--- src/rtl/online_softmax_pkg.sv ---
// Shared types, constants and the exp lookup table for the online-softmax stage.
package online_softmax_pkg;

  localparam int unsigned SCORE_W    = 32;
  localparam int unsigned SCORE_FRAC = 4;
  localparam int unsigned EXP_FRAC   = 15;
  localparam int unsigned EXP_W      = EXP_FRAC + 1;
  localparam int unsigned LUT_AW     = 8;
  localparam int unsigned LUT_DEPTH  = 1 << LUT_AW;
  localparam int unsigned SUM_W      = 32;
  localparam int unsigned DIFF_W     = SCORE_W + 1;

  typedef logic signed [SCORE_W-1:0] INT_T;
  typedef logic [EXP_W-1:0]          EXP_T;
  typedef logic [SUM_W-1:0]          SUM_T;
  typedef logic [DIFF_W-1:0]         DIFF_T;
  typedef EXP_T [LUT_DEPTH-1:0]      LUT_T;

  typedef struct packed {
    logic  vld;
    logic  first;
    logic  last;
    logic  alpha_zero;
    DIFF_T d_s;
    DIFF_T d_m;
  } s1_t;

  // round(2^EXP_FRAC * exp(-i / 2^SCORE_FRAC)); the top entry is 0 so saturated differences vanish.
  function automatic LUT_T gen_exp_lut();
    LUT_T t;
    real  v;
    for (int unsigned i = 0; i < LUT_DEPTH; i++) begin
      v = (2.0 ** EXP_FRAC) * $exp(-real'(i) / (2.0 ** SCORE_FRAC));
      t[LUT_AW'(i)] = EXP_W'($rtoi(v + 0.5));
    end
    t[LUT_DEPTH-1] = '0;
    return t;
  endfunction

  localparam LUT_T EXP_LUT = gen_exp_lut();

endpackage

--- src/rtl/online_softmax_if.sv ---
// Score stream in, weight/rescale/denominator stream out, with valid/ready.
interface online_softmax_if;
  import online_softmax_pkg::*;

  logic vld_in;
  logic rdy_in;
  logic vld_out;
  logic rdy_out;
  INT_T s_in;
  logic last_in;
  EXP_T p_out;
  EXP_T alpha_out;
  SUM_T l_out;
  logic last_out;

  modport slave (
    input  vld_in, rdy_in, s_in, last_in,
    output vld_out, rdy_out, p_out, alpha_out, l_out, last_out
  );

  modport master (
    output vld_in, rdy_in, s_in, last_in,
    input  vld_out, rdy_out, p_out, alpha_out, l_out, last_out
  );
endinterface

--- src/rtl/online_softmax_exp_lut.sv ---
// Combinational exp(-d) ROM; any difference beyond the table reads the last (zero) entry.
module exp_lut
  import online_softmax_pkg::*;
(
  input  DIFF_T idx,
  output EXP_T  val
);

  logic [LUT_AW-1:0] addr;

  always_comb begin
    addr = '1;
    if (idx < DIFF_W'(LUT_DEPTH - 1))
      addr = idx[LUT_AW-1:0];
    val = EXP_LUT[addr];
  end

endmodule

--- src/rtl/online_softmax.sv ---
// Two-stage online softmax: stage 1 tracks the running max, stage 2 looks up
// p/alpha and rescales the running denominator.
module online_softmax
  import online_softmax_pkg::*;
(
  input logic            clk,
  input logic            rst,
  online_softmax_if.slave bus
);

  localparam int unsigned PROD_W = SUM_W + EXP_W;

  INT_T  m;
  logic  first;
  s1_t   s1;

  logic  accept;
  INT_T  m_new;
  DIFF_T d_s_c;
  DIFF_T d_m_c;

  EXP_T  p_v;
  EXP_T  a_lut;
  EXP_T  alpha_v;
  SUM_T  l;
  SUM_T  l_new;
  logic [PROD_W-1:0]  prod;
  logic [SUM_W+1:0]   acc;

  assign bus.rdy_out = bus.rdy_in;

  always_comb begin
    accept = bus.vld_in & bus.rdy_in;
    m_new  = bus.s_in;
    d_m_c  = '0;
    if (!first) begin
      m_new = (bus.s_in > m) ? bus.s_in : m;
      d_m_c = DIFF_W'(m_new) - DIFF_W'(m);
    end
    d_s_c = DIFF_W'(m_new) - DIFF_W'(bus.s_in);
  end

  always_ff @(posedge clk or negedge rst) begin
    if (!rst) begin
      s1    <= '0;
      m     <= '0;
      first <= 1'b1;
    end else if (bus.rdy_in) begin
      s1.vld <= accept;
      if (accept) begin
        s1.first      <= first;
        s1.last       <= bus.last_in;
        s1.alpha_zero <= first;
        s1.d_s        <= d_s_c;
        s1.d_m        <= d_m_c;
        m             <= m_new;
        first         <= bus.last_in;
      end
    end
  end

  exp_lut u_p_lut (
    .idx (s1.d_s),
    .val (p_v)
  );

  exp_lut u_alpha_lut (
    .idx (s1.d_m),
    .val (a_lut)
  );

  // l is rescaled by alpha before adding p; the carry bits above SUM_W flag saturation.
  always_comb begin
    alpha_v = s1.alpha_zero ? '0 : a_lut;
    prod    = PROD_W'(l) * PROD_W'(alpha_v);
    acc     = (SUM_W + 2)'(prod >> EXP_FRAC) + (SUM_W + 2)'(p_v);
    if (s1.first)
      l_new = SUM_W'(p_v);
    else if (|acc[SUM_W+1:SUM_W])
      l_new = '1;
    else
      l_new = acc[SUM_W-1:0];
  end

  always_ff @(posedge clk or negedge rst) begin
    if (!rst) begin
      bus.vld_out   <= 1'b0;
      bus.p_out     <= '0;
      bus.alpha_out <= '0;
      bus.l_out     <= '0;
      bus.last_out  <= 1'b0;
      l             <= '0;
    end else if (bus.rdy_in) begin
      bus.vld_out  <= s1.vld;
      bus.last_out <= s1.vld & s1.last;
      if (s1.vld) begin
        bus.p_out     <= p_v;
        bus.alpha_out <= alpha_v;
        bus.l_out     <= l_new;
        l             <= l_new;
      end
    end
  end

endmodule

--- src/flat_wrapper.sv ---
// flat-port wrapper written by rule: the top's interface ports become plain ports
module online_softmax_flat import online_softmax_pkg::*;
  (clk, rst, bus_vld_in, bus_rdy_in, bus_s_in, bus_last_in, bus_vld_out, bus_rdy_out, bus_p_out, bus_alpha_out, bus_l_out, bus_last_out);
  online_softmax_if bus_i ();
  input logic clk;
  input logic rst;
  input wire logic [$bits(bus_i.vld_in)-1:0] bus_vld_in;
  input wire logic [$bits(bus_i.rdy_in)-1:0] bus_rdy_in;
  input wire logic [$bits(bus_i.s_in)-1:0] bus_s_in;
  input wire logic [$bits(bus_i.last_in)-1:0] bus_last_in;
  output wire logic [$bits(bus_i.vld_out)-1:0] bus_vld_out;
  output wire logic [$bits(bus_i.rdy_out)-1:0] bus_rdy_out;
  output wire logic [$bits(bus_i.p_out)-1:0] bus_p_out;
  output wire logic [$bits(bus_i.alpha_out)-1:0] bus_alpha_out;
  output wire logic [$bits(bus_i.l_out)-1:0] bus_l_out;
  output wire logic [$bits(bus_i.last_out)-1:0] bus_last_out;
  assign bus_i.vld_in = bus_vld_in;
  assign bus_i.rdy_in = bus_rdy_in;
  assign bus_i.s_in = bus_s_in;
  assign bus_i.last_in = bus_last_in;
  assign bus_vld_out = bus_i.vld_out;
  assign bus_rdy_out = bus_i.rdy_out;
  assign bus_p_out = bus_i.p_out;
  assign bus_alpha_out = bus_i.alpha_out;
  assign bus_l_out = bus_i.l_out;
  assign bus_last_out = bus_i.last_out;
  online_softmax u_core (.clk(clk), .rst(rst), .bus(bus_i));
endmodule
--- config.mk ---
export PLATFORM = asap7
export DESIGN_NAME = online_softmax_flat
export DESIGN_NICKNAME = d
export VERILOG_FILES = /design/src/rtl/online_softmax_pkg.sv /design/src/rtl/online_softmax_if.sv /design/src/rtl/online_softmax_exp_lut.sv /design/src/rtl/online_softmax.sv /design/src/flat_wrapper.sv
export SDC_FILE = /design/constraint.sdc
export NUM_CORES = 2
export LEC_CHECK = 0
export BUFFER_PORTS_ARGS = -buffer_cell BUFx2_ASAP7_75t_R
export CORE_UTILIZATION = 25
export CORNER = BC
export CTS_CLUSTER_SIZE = 28
export DETAILED_ROUTE_END_ITERATION = 12
export GPL_ROUTABILITY_DRIVEN = 0
export GPL_TIMING_DRIVEN = 0
export PLACE_DENSITY_LB_ADDON = 0.2
export SYNTH_ARGS = -nofsm -noshare
export SYNTH_HDL_FRONTEND = slang
export SYNTH_SLANG_ARGS = --single-unit
--- constraint.sdc ---
# times in ps, capacitances in fF
create_clock -name clk -period 1160 [get_ports clk]
set_input_delay 0 -clock clk [delete_from_list [all_inputs] [get_ports clk]]
set_output_delay 0 -clock clk [all_outputs]
set_load 2 [all_outputs]
==> impl_metrics.yaml <==
outcome:
  run_status: "finished, final reports clean"
setup_path:
  rrSetupSlack_ps: 27
  worstSetupPathType: "register to register"
  cp_num_buf_inv: 12
  setup.worst_path.end: "u_core.bus.l_out[3]$_DFFE_PN0P_"
  end_kind: "register"
  cp_slowest_cell: "DFFASRHQNx1"
  required_ps: 1205
  reg2reg_depth: 47
  start_kind: "register"
  critPathMostFrequentCell: "FAx1"
  arrival_ps: 1178
  cp_top_family: "simple AND/OR/NAND/NOR gates"
  cp.depth: 47
  crit_path_max_fanout: 14
  startpoint: "u_core.s1[30]$_DFFE_PN0P_"
  timing.rr.end: "u_core.bus.l_out[3]$_DFFE_PN0P_"
  max_stage_delay_ps: 44
  rr_startpoint: "u_core.s1[30]$_DFFE_PN0P_"
final_layout:
  mostFrequentLayoutCells: "857 x INVx1, 523 x BUFx2, 386 x FAx1"
  syn2layout_area_growth_pct: 12.2
  drive_gt1_share_pct: 34.7
  final_common_cell: "INVx1"
  nets: 5518
  register_area_sq_um: 62.9
  multiInputGateArea_sq_um: 382
  diodes: 0
  n_fill_cell: 9621
power:
  p_total_mw: 1.86
  power.internal_mw: 1.02
  p_comb_share_pct: 64.4
  leakagePower_nw: 401
  ir_drop_mv: 1.69
  p_per_area_nw_per_um2: 3290
  switchingPower_mw: 0.838
  swShare_pct: 45.1
  pwr-share-seq_pct: 17.4
  clock_power_share_pct: 18.2
yosys:
  async_flop_share_pct: 100
  synth_compound_area_share_pct: 21.3
  synth_seq_cells: 166
  yosysWarningCount: 1
  synth-xor-area-share_pct: 9.23
  syn_avg_cell_area_sq_um: 0.110
  ys_seq_area_share_pct: 12.5
  synth_cells: 4559
  yosys_most_used_dff: "DFFASRHQNx1"
  synth_cell_types: 51
  synth_comb_area_leader: "simple AND/OR/NAND/NOR gates"
  synth-simple-area-share_pct: 27.1
  synthAdderAreaFrac_pct: 17.9
  synth_area_sq_um: 504
placement:
  io_buffers: 92
  dpl.hpwl_um: 14800
  place_ws_ps: -124
clock_tree:
  cts.sinks: 166
  htree_levels: 4
  cts_max_path_buffers: 2
  clkTransAtPathRegs_ps: 13
  numCtsBuffers: 17
  clk_latency_ps: 61
  cts_tree: "done"
  cts_root_buf: "BUFx16f"
global_routing:
  track_usage_pct: 9.96
  overflow: 0
  grt_pass1_wl_um: 26200
  grt_pass1_vias: 39100
  grt_max_degree: 67
timing:
  tightest_slew_ps: 242
  timing.hold.ws_ps: 12.7
  finalHoldViolations: 0
  fin_crit_sh_pct: 97.7
  drv_slew: 0
  slew_headroom_pct: 24.4
  final-setup-viol-count: 0
  fin_ws_ps: 27.1
  max_freq_ghz: 0.883
  fin_skew_ps: 13.5
  finalCriticalPeriod_ps: 1133
drt:
  via_per_inst: 7.97
  dr.pass1.iters: 6
  wl_um: 18700
  drtIter0Drc: 796
  ant_nets: 0
  wl_per_cell_um: 3.38
  drcViolationCount: 0
  vias: 44000
worst_hold_path:
  hold_path_class: "primary input to register"
flow_run:
  drv_cap: 0
die:
  die_area_sq_um: 2200
  rows: 165
  start_util_pct: 25.2
  core_sq_um: 2000
  fp.dieH_um: 46.9
  ios: 104
  die_w_um: 46.9
==> metal layers <==
layer  track usage [%]  vias up  routed length, um
M5                1.41        2                378
M2                22.9    25900               7060
M3                21.4     2905               9530
M4                2.35      272               1700
M1                   -    14900                  -
M7                   0        -                  0
M6                   0        0                  0
==> how the worst min path moves through the flow <==
| stage | start | end | slack [ps] | cells past startpoint |
|---|---|---|---|---|
| 2_1_floorplan | rst | u_core.first$_DFFE_PN1P_ | -26 | 0 |
| 3_3_place_gp | bus_s_in[24] | u_core.m[24]$_DFFE_PN0P_ | 19 | 2 |
| 3_5_place_dp | bus_s_in[22] | u_core.m[22]$_DFFE_PN0P_ | 20 | 2 |
| 4_1_cts | bus_s_in[7] | u_core.m[7]$_DFFE_PN0P_ | 0.002 | 6 |
| 5_1_grt | bus_last_in | u_core.s1[67]$_DFFE_PN0P_ | 11 | 6 |
| 6_report | bus_s_in[7] | u_core.m[7]$_DFFE_PN0P_ | 13 | 6 |
==> cell families (layout without fill, tap and decap cells) <==
logic type / after synthesis / after routing
compound gates: 951 / 951
xor+xnor: 289 / 289
fa+ha+maj: 474 / 474
buf+inv: 1160 / 1544
flops: 166 / 166
other cells: 1 / 166
simple gates: 1518 / 1518
==> power by group through the flow <==
stage,combinational (mW),clock (mW),sequential [mW]
after floorplan,0.915,0,0.320
after global placement,1.12,0,0.331
after detailed placement,1.12,0,0.329
after CTS,1.15,0.343,0.325
after global routing,1.23,0.350,0.328
final,1.19,0.338,0.323
==> stage by stage <==
stage	utilization, %	setup TNS [ps]	std cells	instance area [sq um]
floorplan	-	0	4724	511
detailed placement	26.6	-3497	5231	530
global route	28.3	-1.03	5521	565
finish	28.3	0	5521	565
CTS	28.0	0	5476	559
global placement	26.5	-3524	5229	530
==> cell usage after synthesis, drive strengths merged (20+ instances only) <==
cell type,number,area share [%]
INV,860,7.5
FA,386,16
NOR2,369,6.4
AO21,314,5.5
BUF,300,4.5
AND3,292,5.1
NAND2,225,3.9
OA21,201,4.1
AND2,199,3.5
XNOR2,171,5.5
OR3,170,3.0
DFFASRHQN,166,12
XOR2,118,3.8
OR2,116,2.0
OA211,91,2.1
MAJ,88,2.3
AND4,61,1.2
OAI21,51,1.2
AO32,48,1.1
OA22,47,1.4
AOI21,41,0.95
OR4,40,0.81
AO221,39,1.1
OAI22,30,0.87
AND5,22,0.51
AO22,20,0.52
==> tightest hold or removal path, delay by kind of cell <==
kind	cells	cell delay (ps)
AOI/OAI and AO/OA	1	14
buffers and inverters	5	71
==> flip-flops by register name, summed over array words and instances (netlist names) <==
signal / cells
u_core.s1: 67
u_core.bus.l_out: 32
u_core.m: 32
u_core.bus.p_out: 16
u_core.bus.vld_out: 1
u_core.bus.last_out: 1
u_core.bus.alpha_out: 16
u_core.first: 1
==> timing repair <==
item	in CTS	in global routing
pin swaps	23	42
hold buffers	180	0
setup buffers	35	47
hold endpoints to repair	153	0
resized for setup	36	58
endpoints found under the setup margin	32	31
==> final cells by class <==
type,instances,area share [%]
Sequential cell,166,11.1
Inverter,860,6.66
Clock inverter,15,0.720
Clock buffer,17,1.30
Multi-Input combinational cell,3232,67.6
Tie cell,166,1.28
Buffer,296,4.23
Tap cell,413,2.13
Timing Repair Buffer,356,4.93
No activity file was read; power rests on OpenSTA's default activity.
